**src/rtl/riscv_pkg.sv**
```systemverilog
// rtl/riscv_pkg.sv - shared types and constants for the vector pipeline controller
package riscv_pkg;

  localparam int PIPE_NUM_STAGES = 5;
  localparam int MC_CNT_WIDTH    = 4;

  typedef enum logic [1:0] {
    RUN     = 2'd0,
    MC_BUSY = 2'd1,
    MC_DONE = 2'd2
  } pipe_state_t;

endpackage

```
**src/rtl/riscv_v_mc_counter.sv**
```systemverilog
// rtl/riscv_v_mc_counter.sv - down-counter for the remaining multi-cycle hold length
module riscv_v_mc_counter #(
  parameter int WIDTH = riscv_pkg::MC_CNT_WIDTH
) (
  input  logic             clk,
  input  logic             rst,
  input  logic             load,
  input  logic [WIDTH-1:0] load_val,
  input  logic             dec,
  input  logic             clr,
  output logic             cnt_is_one
);

  logic [WIDTH-1:0] cnt;

  // Clear beats load so a flushed operation cannot restart in the same edge.
  always_ff @(posedge clk) begin
    if (rst || clr) begin
      cnt <= '0;
    end else if (load) begin
      cnt <= load_val;
    end else if (dec && (cnt != '0)) begin
      cnt <= cnt - WIDTH'(1);
    end
  end

  assign cnt_is_one = (cnt == WIDTH'(1));

endmodule

```
**src/rtl/riscv_v_pipe_ctrl.sv**
```systemverilog
// rtl/riscv_v_pipe_ctrl.sv - stall/flush/valid control for an in-order pipeline with a multi-cycle stage
module riscv_v_pipe_ctrl #(
  parameter int NUM_STAGES     = riscv_pkg::PIPE_NUM_STAGES,
  parameter int MC_STAGE       = 2,
  parameter int REDIRECT_STAGE = 2,
  parameter int MC_CNT_WIDTH   = riscv_pkg::MC_CNT_WIDTH
) (
  input  logic                    clk,
  input  logic                    rst,
  input  logic                    fetch_valid,
  input  logic [NUM_STAGES-1:0]   stall_req,
  input  logic                    redirect,
  input  logic                    mc_req,
  input  logic [MC_CNT_WIDTH-1:0] mc_cycles,
  output logic [NUM_STAGES-1:0]   stage_en,
  output logic [NUM_STAGES-1:0]   stage_flush,
  output logic [NUM_STAGES-1:0]   stage_valid,
  output logic                    fetch_ready,
  output logic                    retire_valid,
  output logic                    mc_busy,
  output logic [15:0]             stall_cnt
);

  import riscv_pkg::*;

  pipe_state_t               state;
  logic                      mc_busy_q;
  logic [NUM_STAGES-1:0]     valid_q;
  logic [NUM_STAGES-1:0]     hold;
  logic [NUM_STAGES-1:0]     flush_raw;
  logic [NUM_STAGES-1:0]     capture;
  logic [15:0]               stall_cnt_q;
  logic                      redirect_q;
  logic                      mc_start;
  logic                      mc_hold;
  logic                      mc_flush;
  logic                      cnt_is_one;
  logic [MC_CNT_WIDTH-1:0]   mc_len;

  assign redirect_q = redirect & valid_q[REDIRECT_STAGE];
  assign mc_start   = (state == RUN) & mc_req & valid_q[MC_STAGE];
  assign mc_hold    = mc_start | (state == MC_BUSY);
  assign mc_len     = (mc_cycles == '0) ? MC_CNT_WIDTH'(1) : mc_cycles;

  // Back-pressure ripples downward only through occupied stages, so bubbles collapse.
  always_comb begin
    logic chain;
    hold  = '0;
    chain = 1'b0;
    for (int i = NUM_STAGES - 1; i >= 0; i--) begin
      hold[i] = valid_q[i] & (stall_req[i] | (mc_hold & (i == MC_STAGE)) | chain);
      chain   = hold[i];
    end
  end

  always_comb begin
    flush_raw = '0;
    for (int i = 0; i < NUM_STAGES; i++) begin
      if (i < REDIRECT_STAGE) begin
        flush_raw[i] = redirect_q;
      end
    end
  end

  assign capture  = {valid_q[NUM_STAGES-2:0] & ~hold[NUM_STAGES-2:0], fetch_valid};
  assign mc_flush = flush_raw[MC_STAGE];

  always_ff @(posedge clk) begin
    if (rst) begin
      valid_q <= '0;
    end else begin
      valid_q <= ~flush_raw & ((hold & valid_q) | (~hold & capture));
    end
  end

  always_ff @(posedge clk) begin
    if (rst || mc_flush) begin
      state     <= RUN;
      mc_busy_q <= 1'b0;
    end else begin
      case (state)
        RUN: begin
          if (mc_start) begin
            state     <= MC_BUSY;
            mc_busy_q <= 1'b1;
          end
        end
        MC_BUSY: begin
          if (cnt_is_one) begin
            state <= MC_DONE;
          end
        end
        MC_DONE: begin
          if (!hold[MC_STAGE]) begin
            state     <= RUN;
            mc_busy_q <= 1'b0;
          end
        end
        default: begin
          state     <= RUN;
          mc_busy_q <= 1'b0;
        end
      endcase
    end
  end

  riscv_v_mc_counter #(.WIDTH(MC_CNT_WIDTH)) u_mc_counter (
    .clk        (clk),
    .rst        (rst),
    .load       (mc_start & ~mc_flush),
    .load_val   (mc_len),
    .dec        ((state == MC_BUSY) & ~mc_flush),
    .clr        (mc_flush),
    .cnt_is_one (cnt_is_one)
  );

  // Outside reset, fetch_ready is low exactly when stage 0 holds.
  always_ff @(posedge clk) begin
    if (rst) begin
      stall_cnt_q <= '0;
    end else if (hold[0] && (stall_cnt_q != 16'hFFFF)) begin
      stall_cnt_q <= stall_cnt_q + 16'd1;
    end
  end

  assign stage_en     = rst ? '0 : ~hold;
  assign stage_flush  = rst ? '1 : flush_raw;
  assign stage_valid  = valid_q;
  assign fetch_ready  = ~rst & ~hold[0];
  assign retire_valid = ~rst & valid_q[NUM_STAGES-1] & ~hold[NUM_STAGES-1];
  assign mc_busy      = mc_busy_q;
  assign stall_cnt    = stall_cnt_q;

endmodule

```
**config.mk**
```make
export PLATFORM = ihp-sg13g2
export DESIGN_NAME = riscv_v_pipe_ctrl
export DESIGN_NICKNAME = d
export VERILOG_FILES = /design/src/rtl/riscv_pkg.sv /design/src/rtl/riscv_v_mc_counter.sv /design/src/rtl/riscv_v_pipe_ctrl.sv
export SDC_FILE = /design/constraint.sdc
export NUM_CORES = 1
export LEC_CHECK = 0
export BUFFER_PORTS_ARGS = -buffer_cell sg13g2_buf_2
export CORE_MARGIN = 17
export CORE_UTILIZATION = 50
export CTS_BUF_LIST = sg13g2_buf_4
export CTS_CLUSTER_DIAMETER = 150
export DETAILED_ROUTE_END_ITERATION = 12
export PLACE_DENSITY = 0.8
export REMOVE_ABC_BUFFERS = 1
export SETUP_SLACK_MARGIN = 0.4
export SLEW_MARGIN = 30
export SYNTH_ARGS = -nofsm -noshare
export SYNTH_HDL_FRONTEND = slang
export SYNTH_SLANG_ARGS = --single-unit
```
**constraint.sdc**
```tcl
create_clock -name clk -period 1.05 [get_ports clk]
set_input_delay 0.0525 -clock clk [delete_from_list [all_inputs] [get_ports clk]]
set_output_delay 0.0525 -clock clk [all_outputs]
set_load 0.02 [all_outputs]
```
== Word level (Yosys, flattened, before mapping) ==
Index checks and enable logic that the tools add are counted.

* Add/subtract/negate cells: 2
* Eq/ne operators: 7
* Mux-type cells: 12
* Bitwise gates (word level): 29
* Reductions and logical operators: 8

{| class="wikitable"
|+ Operators with widths
! operator !! count
|-
| 16-bit by 1-bit adder with 16-bit output (second input constant) || 1
|-
| 16-bit inequality test (second input constant) || 1
|-
| 5-bit AND || 3
|-
| 4-bit 2-to-1 mux || 3
|-
| 1-bit AND || 11
|-
| 5-bit 2-to-1 mux || 2
|-
| 2-bit 2-to-1 mux || 3
|-
| 2-bit inequality test (second input constant) || 3
|-
| 1-bit bitwise OR || 6
|-
| 2-bit case mux with 3 select lines || 1
|-
| 3-bit AND reduction || 2
|-
| 2-bit NOT with 5-bit output || 1
|-
| 5-bit NOT || 1
|-
| 5-bit bitwise OR || 1
|-
| 4-bit AND || 1
|-
| 4-bit by 1-bit == test with 1-bit output (second input constant) || 1
|-
| 4-bit zero test || 1
|-
| 1-bit NOT || 4
|-
| 4-bit NOT || 1
|-
| 4-bit nonzero test || 1
|-
| 4-bit by 1-bit subtractor with 4-bit output (second input constant) || 1
|-
| 1-bit case mux with 3 select lines || 1
|-
| 2-bit by 1-bit == test with 1-bit output (second input constant) || 1
|-
| 2-bit == test (second input constant) || 1
|-
| other kinds (4) || 6
|}

* Flip-flop bits (word level): 28
* Input bits: 14
* Word-level logic and storage cells: 63

== Depth between registers and ports, before layout ==
Gate-level depths: netlist of run 1.

* Depth in word-level cells: 16
* Mapped depth: 6

== By module ==
A second synthesis of run 1 with hierarchy kept.

* Cell total of the unflattened synthesis: 214
* Area, all modules: 3118.9 µm²

{| class="wikitable"
|+ Modules (own cells, without submodules)
! module !! instances !! cells an instance !! area each (µm²) !! seq. area each (µm²)
|-
| riscv_v_pipe_ctrl || 1 || 183 || 2670.7 || 1175.7
|-
| riscv_v_mc_counter || 1 || 31 || 448.2 || 196.0
|}

== Worst setup path after synthesis of run 1 ==
Ideal clock, no wire load.

* Kind: register to register
* Start point: reg stall_cnt_q[0] (netlist: stall_cnt[0])
* End point: reg stall_cnt_q[11] (netlist: stall_cnt[11])
* Arrival time: 1086 ps
* Setup slack: -162 ps
* Cell stages (with the launch flop): 7
* Buffers on the path: 1
* Clock period less this slack: 1212 ps
* Path through: dfrbpq_1 and4_2 and4_1 buf_8 nand4_1 or3_1 a21oi_1

* Word-level cells in the longest chain between the ends: 2
* Elaborated cells on any way between the ends: 3

{| class="wikitable"
|+ Ends and longest elaborated chain
! item !! line !! text
|-
| start: declaration || riscv_v_pipe_ctrl.sv:32 || <nowiki>logic [15:0] stall_cnt_q;</nowiki>
|-
| start signal: assignment || riscv_v_pipe_ctrl.sv:122 || <nowiki>stall_cnt_q <= stall_cnt_q + 16'd1;</nowiki>
|-
| parallel branches: the longest is 2 deep, another holds 16-bit by 1-bit adder with 16-bit output || n/a ||
|}

Parallel ways; which one is timed is not known.
A chain may end at the register's enable or synchronous reset.

== Worst setup path after layout of run 1 ==
* Start point: reg valid_q[4] (netlist: stage_valid[4])
* End point: reg valid_q[2] (netlist: stage_valid[2])

* Word-level cells in the longest chain between the ends: 12
* Elaborated cells on any way between the ends: 14

{| class="wikitable"
|+ Ends and longest elaborated chain
! item !! line !! text
|-
| start: declaration || riscv_v_pipe_ctrl.sv:28 || <nowiki>logic [NUM_STAGES-1:0] valid_q;</nowiki>
|-
| start signal: assignment || riscv_v_pipe_ctrl.sv:72 || <nowiki>valid_q <= ~flush_raw & ((hold & valid_q) | (~hold & capture));</nowiki>
|-
| 1-bit AND * || riscv_v_pipe_ctrl.sv:51 || <nowiki>hold[i] = valid_q[i] & (stall_req[i] | (mc_hold & (i == MC_STAGE)) | chain);</nowiki>
|-
| 1-bit bitwise OR * || riscv_v_pipe_ctrl.sv:51 ||
|-
| 1-bit AND * || riscv_v_pipe_ctrl.sv:51 ||
|-
| 1-bit bitwise OR * || riscv_v_pipe_ctrl.sv:51 ||
|-
| 1-bit AND * || riscv_v_pipe_ctrl.sv:51 ||
|-
| 1-bit bitwise OR || riscv_v_pipe_ctrl.sv:51 ||
|-
| 1-bit AND || riscv_v_pipe_ctrl.sv:51 ||
|-
| 4-bit NOT || riscv_v_pipe_ctrl.sv:65 || <nowiki>assign capture = {valid_q[NUM_STAGES-2:0] & ~hold[NUM_STAGES-2:0], fetch_valid};</nowiki>
|-
| 4-bit AND || riscv_v_pipe_ctrl.sv:65 ||
|-
| 5-bit AND || riscv_v_pipe_ctrl.sv:72 ||
|-
| 5-bit bitwise OR * || riscv_v_pipe_ctrl.sv:72 ||
|-
| 5-bit AND * || riscv_v_pipe_ctrl.sv:72 ||
|}

Mark *: on every way between the ends. The rest lies on a longest branch, timed or not.

==> results of run 1 <==
[critical path, cell delays in order, from the launching register on]
cell and delay (ps):
sg13g2_dfrbpq_2 210, sg13g2_buf_8 70, sg13g2_a21o_1 120, sg13g2_a221oi_1 150, sg13g2_buf_2 130, sg13g2_buf_1 80, sg13g2_buf_1 60, sg13g2_buf_1 70
sg13g2_buf_1 70, sg13g2_buf_1 60, sg13g2_buf_1 70, sg13g2_buf_1 80, sg13g2_nand2b_1 100, sg13g2_a21oi_2 80
[flip-flops by register name (all words and copies together), names as in the netlist]
register          cells
mc_busy               1
stage_valid           5
stall_cnt            16
state                 2
u_mc_counter.cnt      4
[path summary, 6_finish.rpt]
kind / endpoint / slack [ps] / cells past startpoint
setup / recovery: stage_valid[2] / -410 / 13
hold / removal: stage_valid[0] / 30 / 3
setup reg to reg: stage_valid[2] / -410 / 13
hold reg to reg: mc_busy / 350 / 2
[cells in the mapped netlist, drive strengths merged (6+ instances only)]
cell type / number
a21oi: 18
and4: 6
buf: 13
dfrbpq: 28
inv: 8
mux2: 9
nand2: 7
nand2b: 7
nand4: 11
nor2: 20
nor2b: 12
nor3: 9
o21ai: 11
or3: 6
[per-layer routing]
metal   vias up  global-route usage [%]  wire [µm]
Metal1     1027                       -          -
Metal3      210                    10.7       4350
Metal2     1184                    26.8       6600
Metal4        2                   0.465       1280
Metal5        -                       0          4
[through the flow]
step	std cells	setup TNS, ps
2_1_floorplan	207	-1200
3_3_place_gp	310	-300
3_5_place_dp	310	-905
4_1_cts	341	-1330
5_1_grt	362	-8540
6_report	362	-7150
[cell families (layout without fill, tap and decap cells)]
| logic type | Yosys count | count (layout) | share of synthesized area, % |
|---|---|---|---|
| AND/OR/NAND/NOR | 95 | 95 | 29.8 |
| AO/OA/AOI/OAI | 39 | 39 | 13.2 |
| flip-flops | 28 | 28 | 45.2 |
| buffers and inverters | 22 | 163 | 6.16 |
| multiplexers | 9 | 9 | 5.38 |
| other | 1 | 28 | 0.239 |
[timing repair]
item                                    in CTS  in global routing
setup buffers                               26                 21
pin swaps                                   31                 15
endpoints found under the setup margin      52                 57
endpoints found under the hold margin        0                  0
gates resized for setup                     70                 77
[power groups by stage]
stage,Combinational (mW),Clock (mW),Sequential (mW)
floorplan,0.0644,0,1.49
global placement,0.169,0,1.48
detailed placement,0.173,0,1.48
CTS,0.232,0.398,1.46
global route,0.345,0.452,1.46
finish,0.332,0.422,1.46
[area by class of cell]
class,count,area (µm²)
clock buffer,5,72.6
timing repair buffer,150,2220
tie,28,203
inverter,8,43.5
sequential,28,1390
fill,107,301
multi-input combinational,143,1610
==> results by stage, run 1 <==
Floorplanning:
- The die is 112 µm tall.
- The number of standard-cell rows in the floorplan is 20.
- The number of well taps is 0.
- The area inside the core boundary is 5840 µm².
- The area enclosed by the die boundary is 12500 µm².
- The effective utilization at floorplan is 52.0%.
- The width of the die is 112 µm.
- 48 I/O pins were placed.

Synth:
- Yosys attributes the largest share of cell area to sg13g2_dfrbpq_1 45%, sg13g2_mux2_1 5.4%, sg13g2_a21oi_1 5.1%.
- The number of warnings issued by yosys is 1.
- The number of different library cells used by synthesis comes to 30.
- The sequential share of the synthesized area is 45.2%.
- The cell area that synthesis handed to floorplanning was 3040 µm².
- The largest total area in the synthesized netlist belongs to sg13g2_dfrbpq_1.
- In the synthesized netlist the dominant register cell turns out to be sg13g2_dfrbpq_1.
- Counting every instance in the synthesized netlist gives 194.
- The flip-flop and latch count after synthesis is 28.
- The share of the synthesized area in the top cell type is 45.2%.
- After synthesis, the mean cell area works out to 15.6 µm².

Clock network:
- The number of H-tree levels is 2.
- The clock tree root buffer cell is sg13g2_buf_4.
- The hold-fix buffer count after cts is 0.
- CTS saw 28 sinks.
- The clock network latency to the later pin of the worst-skew pair is 200 ps.
- In this run, CTS created clock tree buffers numbering 5.
- The TritonCTS clock tree is built.
- The clock edge transition at the registers on the reported setup and hold paths is 60 ps.
- The longest clock path from root to sink contains 2 buffers.

Route:
- The post-route antenna net violation count is 0.
- The number of design rule violations left after detail routing is 0.
- In the routed layout, each cell is associated on average with a via count of 6.69.
- The post-detailed-routing wire length is 12200 µm.
- The number of search-and-repair iterations in the first detailed-routing pass is 4.
- The number of violations reported at the end of detailed-routing iteration 0 is 207.
- The wire length per cell is 33.8 µm.
- Detailed routing inserted a total of 2423 vias.

Cells and area:
- In the final layout, the share of cells above drive strength 1 is 39.5%.
- Measured on the finished design, the core utilization comes to 94.8%.
- The area growth from synthesis to layout is 82.5%.
- The net total in the final layout is 378.
- Leaving out fill and tap cells, the most frequent cells in the layout are 52 x sg13g2_buf_1, 47 x sg13g2_buf_8, 40 x sg13g2_buf_2.
- Leaving out fill and tap cells, the most frequent cell in the layout is sg13g2_buf_1.
- With fillers left out, the area of the finished cells amounts to 5540 µm².
- The antenna diode instance count is 0.

Pwr:
- The ratio of total power to cell area is 400 nW/µm².
- VDD sags by at most 4760 µV.
- Summing internal, switching and leakage power gives 2.22 mW.
- The combinational power share is 15.0%.
- The internal portion of the total power is 1.79 mW.
- Net switching is 19.1% of the power.
- The static power due to leakage is 99.9 nW.
- The sequential cell fraction of total power is 66.0%.
- Of the total power, the clock network draws 19.0%.
- Summed over all nets, the switching power comes to 0.423 mW.

STA:
- The post-route fraction of the period consumed by the critical path is 139%.
- The number of setup violations in the final report is 27.
- The setup clock skew after layout is 9.61 ps.
- The worst hold slack across all endpoints is 25.8 ps.
- The shortest period the worst path allows is 1460 ps.
- The number of max-fanout violations in the final report was 0.
- The slew at the pin closest to its max-slew limit is 264 ps.
- For this run, the top clock speed supported by timing is 0.683 GHz.
- The count of final max-slew check failures came to 0.
- The tightest slew margin relative to the limit is 89.5%.
- Setup repair after global routing could not meet its margin everywhere.
- The worst path setup slack after routing is -414 ps.
- The hold violation total from the final report is 0.

Placement:
- The total cell area at the placement stage is 3940 µm².
- At the placement stage, the worst setup path has a slack of -121 ps.
- Port buffering added 47 buffers.
- The half-perimeter wire length of the detailed placement result is 5290 µm.
- The congestion estimate from routability-driven global placement came to 0.487.

Setup path:
- The start of the worst register-to-register path is stage_valid[4].
- The endpoint arrival time on the critical path is 1550 ps.
- The critical path required time is 1140 ps.
- The worst setup path is of the register to register kind.
- The source of the critical timing path is stage_valid[4].
- STA classifies the critical path endpoint as a register.
- STA classifies the critical path startpoint as a register.
- The worst-path maximum fanout is 2.

GRT:
- The number of antenna violations at the first check in global routing is 0.
- Entering global routing, the biggest net connects 9 pins.
- Global routing finished with a remaining overflow of 0.
- The total global-route track usage is 8.93%.
- The via count of the first global-routing pass is 1799.
- The wire length of the first global-routing pass is 12400 µm.

Flow run:
- The number of violations of the max-capacitance limit is 0.

Outcome:
- The run finished, with violations left.
- The checks that failed: setup timing.

Min path:
- The path class of the tightest hold or removal check is input pin to register.
- The startpoint identified for the worst hold timing path is fetch_valid.
Power figures use the tool's default switching activity.
==> run 2: changes to the inputs <==
Settings changed: CORE_MARGIN 17 to unset, TNS_END_PERCENT set to 5.
Clock period 1.05 ns to 1.3 ns, I/O delays scaled along.
==> run 2 against run 1 <==
Compared with the run above:
- critical path type unchanged
- critical endpoint is now stage_valid[1]
- setup slack improved by 440 ps
- global-route usage shrank 2.2 points
- sequential power fell by 19%
- power is 24% lower
- final area shrank 25%
- the run now ends clean
==> results by stage, run 2 (synthesis results as in run 1) <==
Setup path:
- The slowest cell on the critical path is sg13g2_a221oi_1 (was sg13g2_dfrbpq_2).
- The worst-path maximum fanout is 4 (was 2).
- The cell occurring most often along the worst timing path is sg13g2_buf_1 (unchanged).
- The biggest cell delay along the critical path is 210 ps (about the same).
- The kind of critical path is register to register (unchanged).
- The endpoint arrival time on the critical path is 1350 ps (was 1550 ps).
- The element type at the critical path end was a register (unchanged).
- Cells along the critical path: or2_1, a221oi_1, nor2_2, o21ai_1, buf_1, buf_1, buf_1, buf_1, buf_1, a21oi_2 (was buf_8, a21o_1, a221oi_1, buf_2, buf_1, buf_1, buf_1, buf_1, buf_1, buf_1, buf_1, nand2b_1, a21oi_2).
- The critical path required time is 1380 ps (was 1140 ps).
- The kind of start point of the critical path was a register (unchanged).

Floorplanning:
- The boundary pin count is 48 (unchanged).
- The area enclosed by the die boundary is 12700 µm² (was 12500 µm²).
- The number of standard-cell rows in the floorplan is 20 (unchanged).
- The number of well taps is 0 (unchanged).
- The width of the die was 113 µm (was 112 µm).
- The overall die height is 113 µm (was 112 µm).
- The effective utilization at floorplan is 52.0% (unchanged).
- The area inside the core boundary is 5840 µm² (unchanged).

STA:
- The number of max-fanout violations in the final report is 0 (unchanged).
- The setup clock skew after layout is 5.81 ps (was 9.61 ps).
- The worst hold slack across all endpoints came to 32.5 ps (was 25.8 ps).
- The hold violation total from the final report is 0 (unchanged).
- The slew at the pin closest to its max-slew limit is 286 ps (was 264 ps).
- The worst path setup slack after routing was 27.3 ps (was -414 ps).
- The shortest period the worst path allows is 1270 ps (was 1460 ps).
- The upper clock frequency limit is 0.786 GHz (was 0.683 GHz).
- The number of setup violations in the final report was 0 (was 27).
- The post-route fraction of the period consumed by the critical path is 97.9% (was 139%).
- The tightest slew margin relative to the limit is 88.6% (was 89.5%).
- The count of final max-slew check failures is 0 (unchanged).
- Setup repair after global routing missed its margin: yes (unchanged).
- The setup TNS is 0 ps (was -7150 ps).

Route:
- The number of search-and-repair iterations in the first detailed-routing pass is 5 (was 4).
- The via density per instance was 5.83 (was 6.69).
- The post-route antenna net violation count was 0 (unchanged).
- The number of violations reported at the end of detailed-routing iteration 0 is 72 (was 207).
- The number of design rule violations left after detail routing came to 0 (unchanged).
- The wire length per cell came to 22.5 µm (was 33.8 µm).
- The via count is 1726 (was 2423).
- The post-detailed-routing wire length was 6660 µm (was 12200 µm).

Clock network:
- The clock tree root buffer cell is sg13g2_buf_4 (unchanged).
- The hold-fix buffer count after cts is 0 (unchanged).
- The number of sinks handled by clock tree synthesis was 28 (unchanged).
- The TritonCTS clock tree is built (unchanged).
- The number of buffers added by the clock tree synthesis step was 5 (unchanged).
- The number of H-tree levels is 2 (unchanged).
- The clock edge transition at the registers on the reported setup and hold paths is 50 ps (was 60 ps).
- The clock network latency to the later pin of the worst-skew pair came to 200 ps (about the same).
- The worst-case clock buffer depth was 2 (unchanged).

Pwr:
- The internal power component is 1.39 mW (was 1.79 mW).
- The reported net switching power is 0.283 mW (was 0.423 mW).
- The static power due to leakage was 133 nW (was 99.9 nW).
- The total chip power came to 1.68 mW (was 2.22 mW).
- The relative contribution of the clock network to total power is 19.2% (was 19.0%).
- The sequential cell fraction of total power is 70.5% (was 66.0%).
- The switching share of power is 16.9% (was 19.1%).
- The ratio of total power to cell area was 404 nW/µm² (was 400 nW/µm²).
- The combinational power share is 10.4% (was 15.0%).
- The worst IR drop on VDD is 4080 µV (was 4760 µV).

Placement:
- The placement-stage worst setup slack is 97.9 ps (was -121 ps).
- The number of placed instances, taps included came to 270 (was 310).
- The half-perimeter wire length of the detailed placement result is 4450 µm (was 5290 µm).
- The number of port buffers is 47 (unchanged).
- The weighted congestion reported at the end of routability-driven placement is 0.495 (was 0.487).
- The total cell area at the placement stage came to 3630 µm² (was 3940 µm²).

GRT:
- The remaining global-route overflow was 0 (unchanged).
- The maximum number of pins on one net before global-route repair was 9 (unchanged).
- The via count of the first global-routing pass is 1662 (was 1799).
- The total global-route track usage was 6.75% (was 8.93%).
- The wire length of the first global-routing pass came to 9690 µm (was 12400 µm).
- The number of antenna violations at the first check in global routing is 0 (unchanged).

Cells and area:
- The final-layout fill cell count is 268 (was 107).
- The net total in the final layout came to 312 (was 378).
- The final cell count without fillers is 296 (was 362).
- Highest-count cells in the layout ignoring fill and taps: 47 x sg13g2_buf_2, 28 x sg13g2_tiehi, 28 x sg13g2_buf_1 (was 52 x sg13g2_buf_1, 47 x sg13g2_buf_8, 40 x sg13g2_buf_2).
- The leading cell type in the layout, fill and taps excluded was sg13g2_buf_2 (was sg13g2_buf_1).
- The antenna diode instance count is 0 (unchanged).
- The register cell area after layout is 1400 µm² (was 1390 µm²).
- The end-of-flow core utilization came to 71.1% (was 94.8%).
- The area growth from synthesis to layout is 36.9% (was 82.5%).
- The fraction of layout cells with a size suffix above 1 is 34.8% (was 39.5%).
- The area occupied by multi-input gates is 1600 µm² (was 1610 µm²).
- The post-route cell area came to 4160 µm² (was 5540 µm²).
- The flip-flop count of the largest register after layout is 16 (unchanged).

Min path:
- The worst min-delay path category is input pin to register (unchanged).

Outcome:
- Run status: complete, no violations (was complete, but fails checks).

Flow run:
- The number of violations of the max-capacitance limit is 0 (unchanged).
run 2: cell types whose count changed in the layout (fill, tap and decap cells not counted), sizes merged:
cell	previous run	this run
buf	155	89
run 2: metal layers:
layer | wire length (µm) | share of wire (%) | global-route usage [%] | up-vias
Metal5 | 24 | 0.36 | 0 | -
Metal4 | 231 | 3.5 | 0 | 4
Metal3 | 2620 | 39 | 10.2 | 61
Metal1 | - | - | - | 885
Metal2 | 3790 | 57 | 17.7 | 776
run 2: area by class of cell:
type / instances / share of cell area, %
clock buffer: 5 / 1.75
tie: 28 / 4.89
inverter: 8 / 1.05
timing repair buffer: 84 / 20.3
multi-input combinational: 143 / 38.4
sequential: 28 / 33.7
run 2: power groups by stage:
stage,Combinational [mW],Sequential (mW),Clock [mW]
floorplan,0.0521,1.20,0
global placement,0.125,1.20,0
detailed placement,0.126,1.20,0
CTS,0.143,1.18,0.334
global route,0.190,1.18,0.364
finish,0.174,1.18,0.321
run 2: timing repair:
item	CTS	global route
hold endpoints to repair	0	0
setup buffers	17	4
pin swaps	7	31
cloned	0	0
setup endpoints to repair	28	34
gates resized for setup	8	49
run 2: worst paths after layout:
kind	from	to	slack, ps	cells after the start
worst min register to register	mc_busy	mc_busy	310	2
worst min-delay path	fetch_valid	stage_valid[0]	30	3
worst max-delay path	state[0]	stage_valid[1]	30	10
worst max register to register	state[0]	stage_valid[1]	30	10
run 2: worst max-delay path: cells and delay by family, from the launching register on:
kind,cells,cell delay [ps]
AND/OR/NAND/NOR,2,190
buffers and inverters,5,370
flip-flops,1,200
AO/OA/AOI/OAI,3,390
==> run 3: changes to the inputs <==
Settings changed: ABC_AREA set to 1, CORE_UTILIZATION 50 to 49, PLACE_DENSITY 0.8 to 0.79.
==> run 3 against run 2 <==
Compared with the run above:
- the run now ends with setup timing unresolved
- utilization grew 1.4 points
- fmax down 14%
- setup slack worse by 200 ps
- hold slack worse by 7.4 ps
- power decreased by 1.3%
- register-to-register slack worse by 200 ps
- area after synthesis down 5.1%
- largest cell class is now flip-flops and latches
==> results by stage, run 3 <==
Floorplanning:
- The width of the die came to 112 µm (was 113 µm).
- The overall die height is 112 µm (was 113 µm).
- The effective utilization at floorplan is 52.5% (was 52.0%).
- The boundary pin count came to 48 (unchanged).
- The area inside the core boundary is 5480 µm² (was 5840 µm²).
- The number of standard-cell rows in the floorplan is 19 (was 20).
- The area enclosed by the die boundary is 12500 µm² (was 12700 µm²).
- The number of well taps was 0 (unchanged).

Clock network:
- The number of H-tree levels is 2 (unchanged).
- The worst-case clock buffer depth is 2 (unchanged).
- The clock network latency to the later pin of the worst-skew pair is 200 ps (about the same).
- The number of sinks handled by clock tree synthesis is 28 (unchanged).
- The number of buffers added by the clock tree synthesis step is 5 (unchanged).
- The TritonCTS clock tree is built (unchanged).
- The clock edge transition at the registers on the reported setup and hold paths came to 50 ps (about the same).
- The clock tree root buffer cell is sg13g2_buf_4 (unchanged).

Placement:
- The number of port buffers is 47 (unchanged).
- The total cell area at the placement stage is 3680 µm² (was 3630 µm²).
- The number of placed instances, taps included was 303 (was 270).
- The weighted congestion reported at the end of routability-driven placement was 0.473 (was 0.495).
- The half-perimeter wire length of the detailed placement result is 4540 µm (was 4450 µm).
- The placement-stage worst setup slack came to -170 ps (was 97.9 ps).

Pwr:
- The static power due to leakage is 117 nW (was 133 nW).
- The switching share of power came to 16.3% (was 16.9%).
- The relative contribution of the clock network to total power was 19.1% (was 19.2%).
- The total chip power is 1.66 mW (was 1.68 mW).
- The sequential cell fraction of total power came to 71.6% (was 70.5%).
- The internal power component is 1.39 mW (about the same).
- The combinational power share was 9.3% (was 10.4%).
- The reported net switching power is 0.269 mW (was 0.283 mW).
- The worst IR drop on VDD is 4150 µV (was 4080 µV).
- The ratio of total power to cell area is 416 nW/µm² (was 404 nW/µm²).

Min path:
- The worst min-delay path category is input pin to register (unchanged).

Synth:
- The sequential share of the synthesized area is 47.6% (was 45.2%).
- The predominant post-synthesis flop cell is sg13g2_dfrbpq_1 (unchanged).
- The share of the synthesized area in the top cell type was 47.6% (was 45.2%).
- Top cells by area in the synthesized netlist: sg13g2_dfrbpq_1 48%, sg13g2_a21oi_1 8.5%, sg13g2_nand2_1 7.6% (was sg13g2_dfrbpq_1 45%, sg13g2_mux2_1 5.4%, sg13g2_a21oi_1 5.1%).
- The flip-flop and latch count after synthesis is 28 (unchanged).
- The post-synthesis instance area came to 2880 µm² (was 3040 µm²).
- The number of warnings issued by yosys is 1 (unchanged).
- List of most frequent post-synthesis cells: 30 x sg13g2_nand2_1, 28 x sg13g2_dfrbpq_1, 27 x sg13g2_a21oi_1, 27 x sg13g2_nor2_1, 24 x sg13g2_inv_1 (was 28 x sg13g2_dfrbpq_1, 20 x sg13g2_nor2_1, 17 x sg13g2_a21oi_1, 12 x sg13g2_nor2b_1).
- The dominant cell by count in the synthesized netlist is sg13g2_nand2_1 (was sg13g2_dfrbpq_1).
- The post-synthesis area per instance is 14.0 µm² (was 15.6 µm²).
- The count of unique library cells instantiated by Yosys is 26 (was 30).
- The instance count of the mapped netlist came to 205 (was 194).
- The largest area contributor in the netlist is sg13g2_dfrbpq_1 (unchanged).

Setup path:
- The path depth of the worst reg2reg path is 12 (was 10).
- The source of the critical timing path is stage_valid[4] (was state[0]).
- The cell occurring most often along the worst timing path is sg13g2_buf_1 (unchanged).
- The kind of start point of the critical path is a register (unchanged).
- The count of buffer and inverter cells on the critical path is 12 (was 5).
- The start of the worst register-to-register path is stall_cnt[1] (was state[0]).
- The endpoint of the worst-slack reg-to-reg timing path was stall_cnt[7] (was stage_valid[1]).
- Cells along the critical path: nand2_2, inv_2, o21ai_1, buf_1, buf_1, buf_1, buf_1, buf_1, buf_1, buf_1, buf_1, buf_1, buf_2, and2_1, buf_8 (was or2_1, a221oi_1, nor2_2, o21ai_1, buf_1, buf_1, buf_1, buf_1, buf_1, a21oi_2).
- The slowest cell on the critical path is sg13g2_dfrbpq_2 (was sg13g2_a221oi_1).
- The element type at the critical path end is an output pin (was register).
- The critical path required time was 1240 ps (was 1380 ps).
- The worst-path maximum fanout was 3 (was 4).
- The endpoint arrival time on the critical path was 1410 ps (was 1350 ps).
- The kind of critical path was register to output pin (was register to register).
- The destination of the critical timing path is stage_en[3] (was stage_valid[1]).
- The biggest cell delay along the critical path is 200 ps (was 210 ps).
- The total stage count of the critical path is 15 (was 10).
- The reg2reg setup slack is -170 ps (was 30 ps).
- The gate family responsible for the most delay along the worst path is buffers and inverters (was compound AO/OA/AOI/OAI gates).

Route:
- The via count was 1554 (was 1726).
- The post-detailed-routing wire length is 5770 µm (was 6660 µm).
- The number of search-and-repair iterations in the first detailed-routing pass is 4 (was 5).
- The number of design rule violations left after detail routing is 0 (unchanged).
- The number of violations reported at the end of detailed-routing iteration 0 is 62 (was 72).
- The wire length per cell is 17.9 µm (was 22.5 µm).
- The Metal2 routed wirelength after detailed routing is 3200 µm (was 3790 µm).
- The post-route antenna net violation count is 0 (unchanged).
- The via density per instance is 4.83 (was 5.83).
- The total length of routed Metal3 wires is 2410 µm (was 2620 µm).
- The wire length on Metal4 is 164 µm (was 231 µm).

Cells and area:
- The final cell count without fillers is 322 (was 296).
- The post-route cell area came to 3980 µm² (was 4160 µm²).
- The final-layout fill cell count was 260 (was 268).
- The antenna diode instance count is 0 (unchanged).
- The leading cell type in the layout, fill and taps excluded is sg13g2_buf_2 (unchanged).
- The area growth from synthesis to layout is 38.1% (was 36.9%).
- Highest-count cells in the layout ignoring fill and taps: 53 x sg13g2_buf_2, 37 x sg13g2_buf_1, 28 x sg13g2_tiehi (was 47 x sg13g2_buf_2, 28 x sg13g2_tiehi, 28 x sg13g2_buf_1).
- The net total in the final layout is 338 (was 312).
- The fraction of layout cells with a size suffix above 1 is 29.5% (was 34.8%).
- The end-of-flow core utilization was 72.6% (was 71.1%).
- The flip-flop count of the largest register after layout is 16 (unchanged).

GRT:
- The via count of the first global-routing pass came to 1596 (was 1662).
- The wire length of the first global-routing pass is 9250 µm (was 9690 µm).
- The total global-route track usage was 6.68% (was 6.75%).
- The remaining global-route overflow is 0 (unchanged).
- The number of antenna violations at the first check in global routing is 0 (unchanged).
- The maximum number of pins on one net before global-route repair is 9 (unchanged).

STA:
- The post-route fraction of the period consumed by the critical path is 114% (was 97.9%).
- The setup clock skew after layout is 4.98 ps (was 5.81 ps).
- The slew at the pin closest to its max-slew limit is 180 ps (was 286 ps).
- The upper clock frequency limit is 0.678 GHz (was 0.786 GHz).
- The number of max-fanout violations in the final report is 0 (unchanged).
- The worst hold slack across all endpoints is 25.1 ps (was 32.5 ps).
- The hold violation total from the final report came to 0 (unchanged).
- The worst path setup slack after routing is -176 ps (was 27.3 ps).
- The shortest period the worst path allows is 1480 ps (was 1270 ps).
- The count of final max-slew check failures is 0 (unchanged).
- The tightest slew margin relative to the limit was 92.8% (was 88.6%).
- The number of setup violations in the final report came to 19 (was 0).
- Setup repair after global routing missed its margin: yes (unchanged).
- The setup TNS is -2690 ps (was 0 ps).

Outcome:
- The final reports fail on setup timing.
- Run status: complete, but fails checks (was complete, no violations).

Flow run:
- The number of violations of the max-capacitance limit is 0 (unchanged).
-- run 3: changes by cell type after synthesis, moves of 7 or more --
| cell | before | now |
|---|---|---|
| sg13g2_nand3_1 | 5 | 13 |
| sg13g2_nand2_1 | 7 | 30 |
| sg13g2_nand4_1 | 11 | 2 |
| sg13g2_mux2_1 | 9 | 0 |
| sg13g2_inv_1 | 8 | 24 |
| sg13g2_a21oi_1 | 17 | 27 |
| sg13g2_nor2_1 | 20 | 27 |
| sg13g2_nor2b_1 | 12 | 3 |
-- run 3: cell families after synthesis --
group | count (synthesis) | share of synthesized area, %
simple gates | 93 | 27.0
buf+inv | 39 | 9.70
flops | 28 | 47.6
xor+xnor | 4 | 2.02
other cells | 1 | 0.252
compound gates | 40 | 13.4
-- run 3: area by class of cell --
| cell class | instances | area, µm² | share of cell area (%) |
|---|---|---|---|
| Timing Repair Buffer | 97 | 878 | 22.1 |
| Multi-Input combinational cell | 137 | 1280 | 32.1 |
| Tie cell | 28 | 203 | 5.11 |
| Inverter | 27 | 172 | 4.33 |
| Sequential cell | 28 | 1380 | 34.6 |
| Clock buffer | 5 | 72.6 | 1.82 |
-- run 3: how the worst min path moves through the flow --
stage	startpoint	cells after the start	end	slack [ps]
5_1_grt	rst	2	u_mc_counter.cnt[3]	20
4_1_cts	rst	2	u_mc_counter.cnt[1]	20
6_report	rst	2	u_mc_counter.cnt[3]	30
2_1_floorplan	rst	1	mc_busy	120
3_3_place_gp	rst	2	u_mc_counter.cnt[1]	230
3_5_place_dp	rst	2	u_mc_counter.cnt[1]	230
-- run 3: repair_timing --
action / 4_1_cts / 5_1_grt
gates cloned: 0 / 0
pin swaps: 4 / 8
gates resized for setup: 14 / 17
setup buffers: 12 / 2
hold buffers: 0 / 0
setup endpoints to repair: 29 / 32
-- run 3: power groups by stage --
stage	logic, mW	clock network (mW)	registers [mW]
6_report	0.154	0.316	1.19
5_1_grt	0.170	0.365	1.18
4_1_cts	0.146	0.327	1.19
3_5_place_dp	0.140	0	1.20
3_3_place_gp	0.138	0	1.20
2_1_floorplan	0.0573	0	1.21
-- run 3: worst register-to-register path: cells and delay by family (launching register included) --
family        cells  stage delay (ps)
buf+inv           2              200
flops             1              190
simple gates     10              950
-- run 3: metal layers --
| layer | part of all wire [%] | GRT usage, % |
|---|---|---|
| Metal5 | 0 | 0 |
| Metal4 | 2.8 | 0.347 |
| Metal3 | 42 | 10.2 |
| Metal2 | 55 | 17.1 |
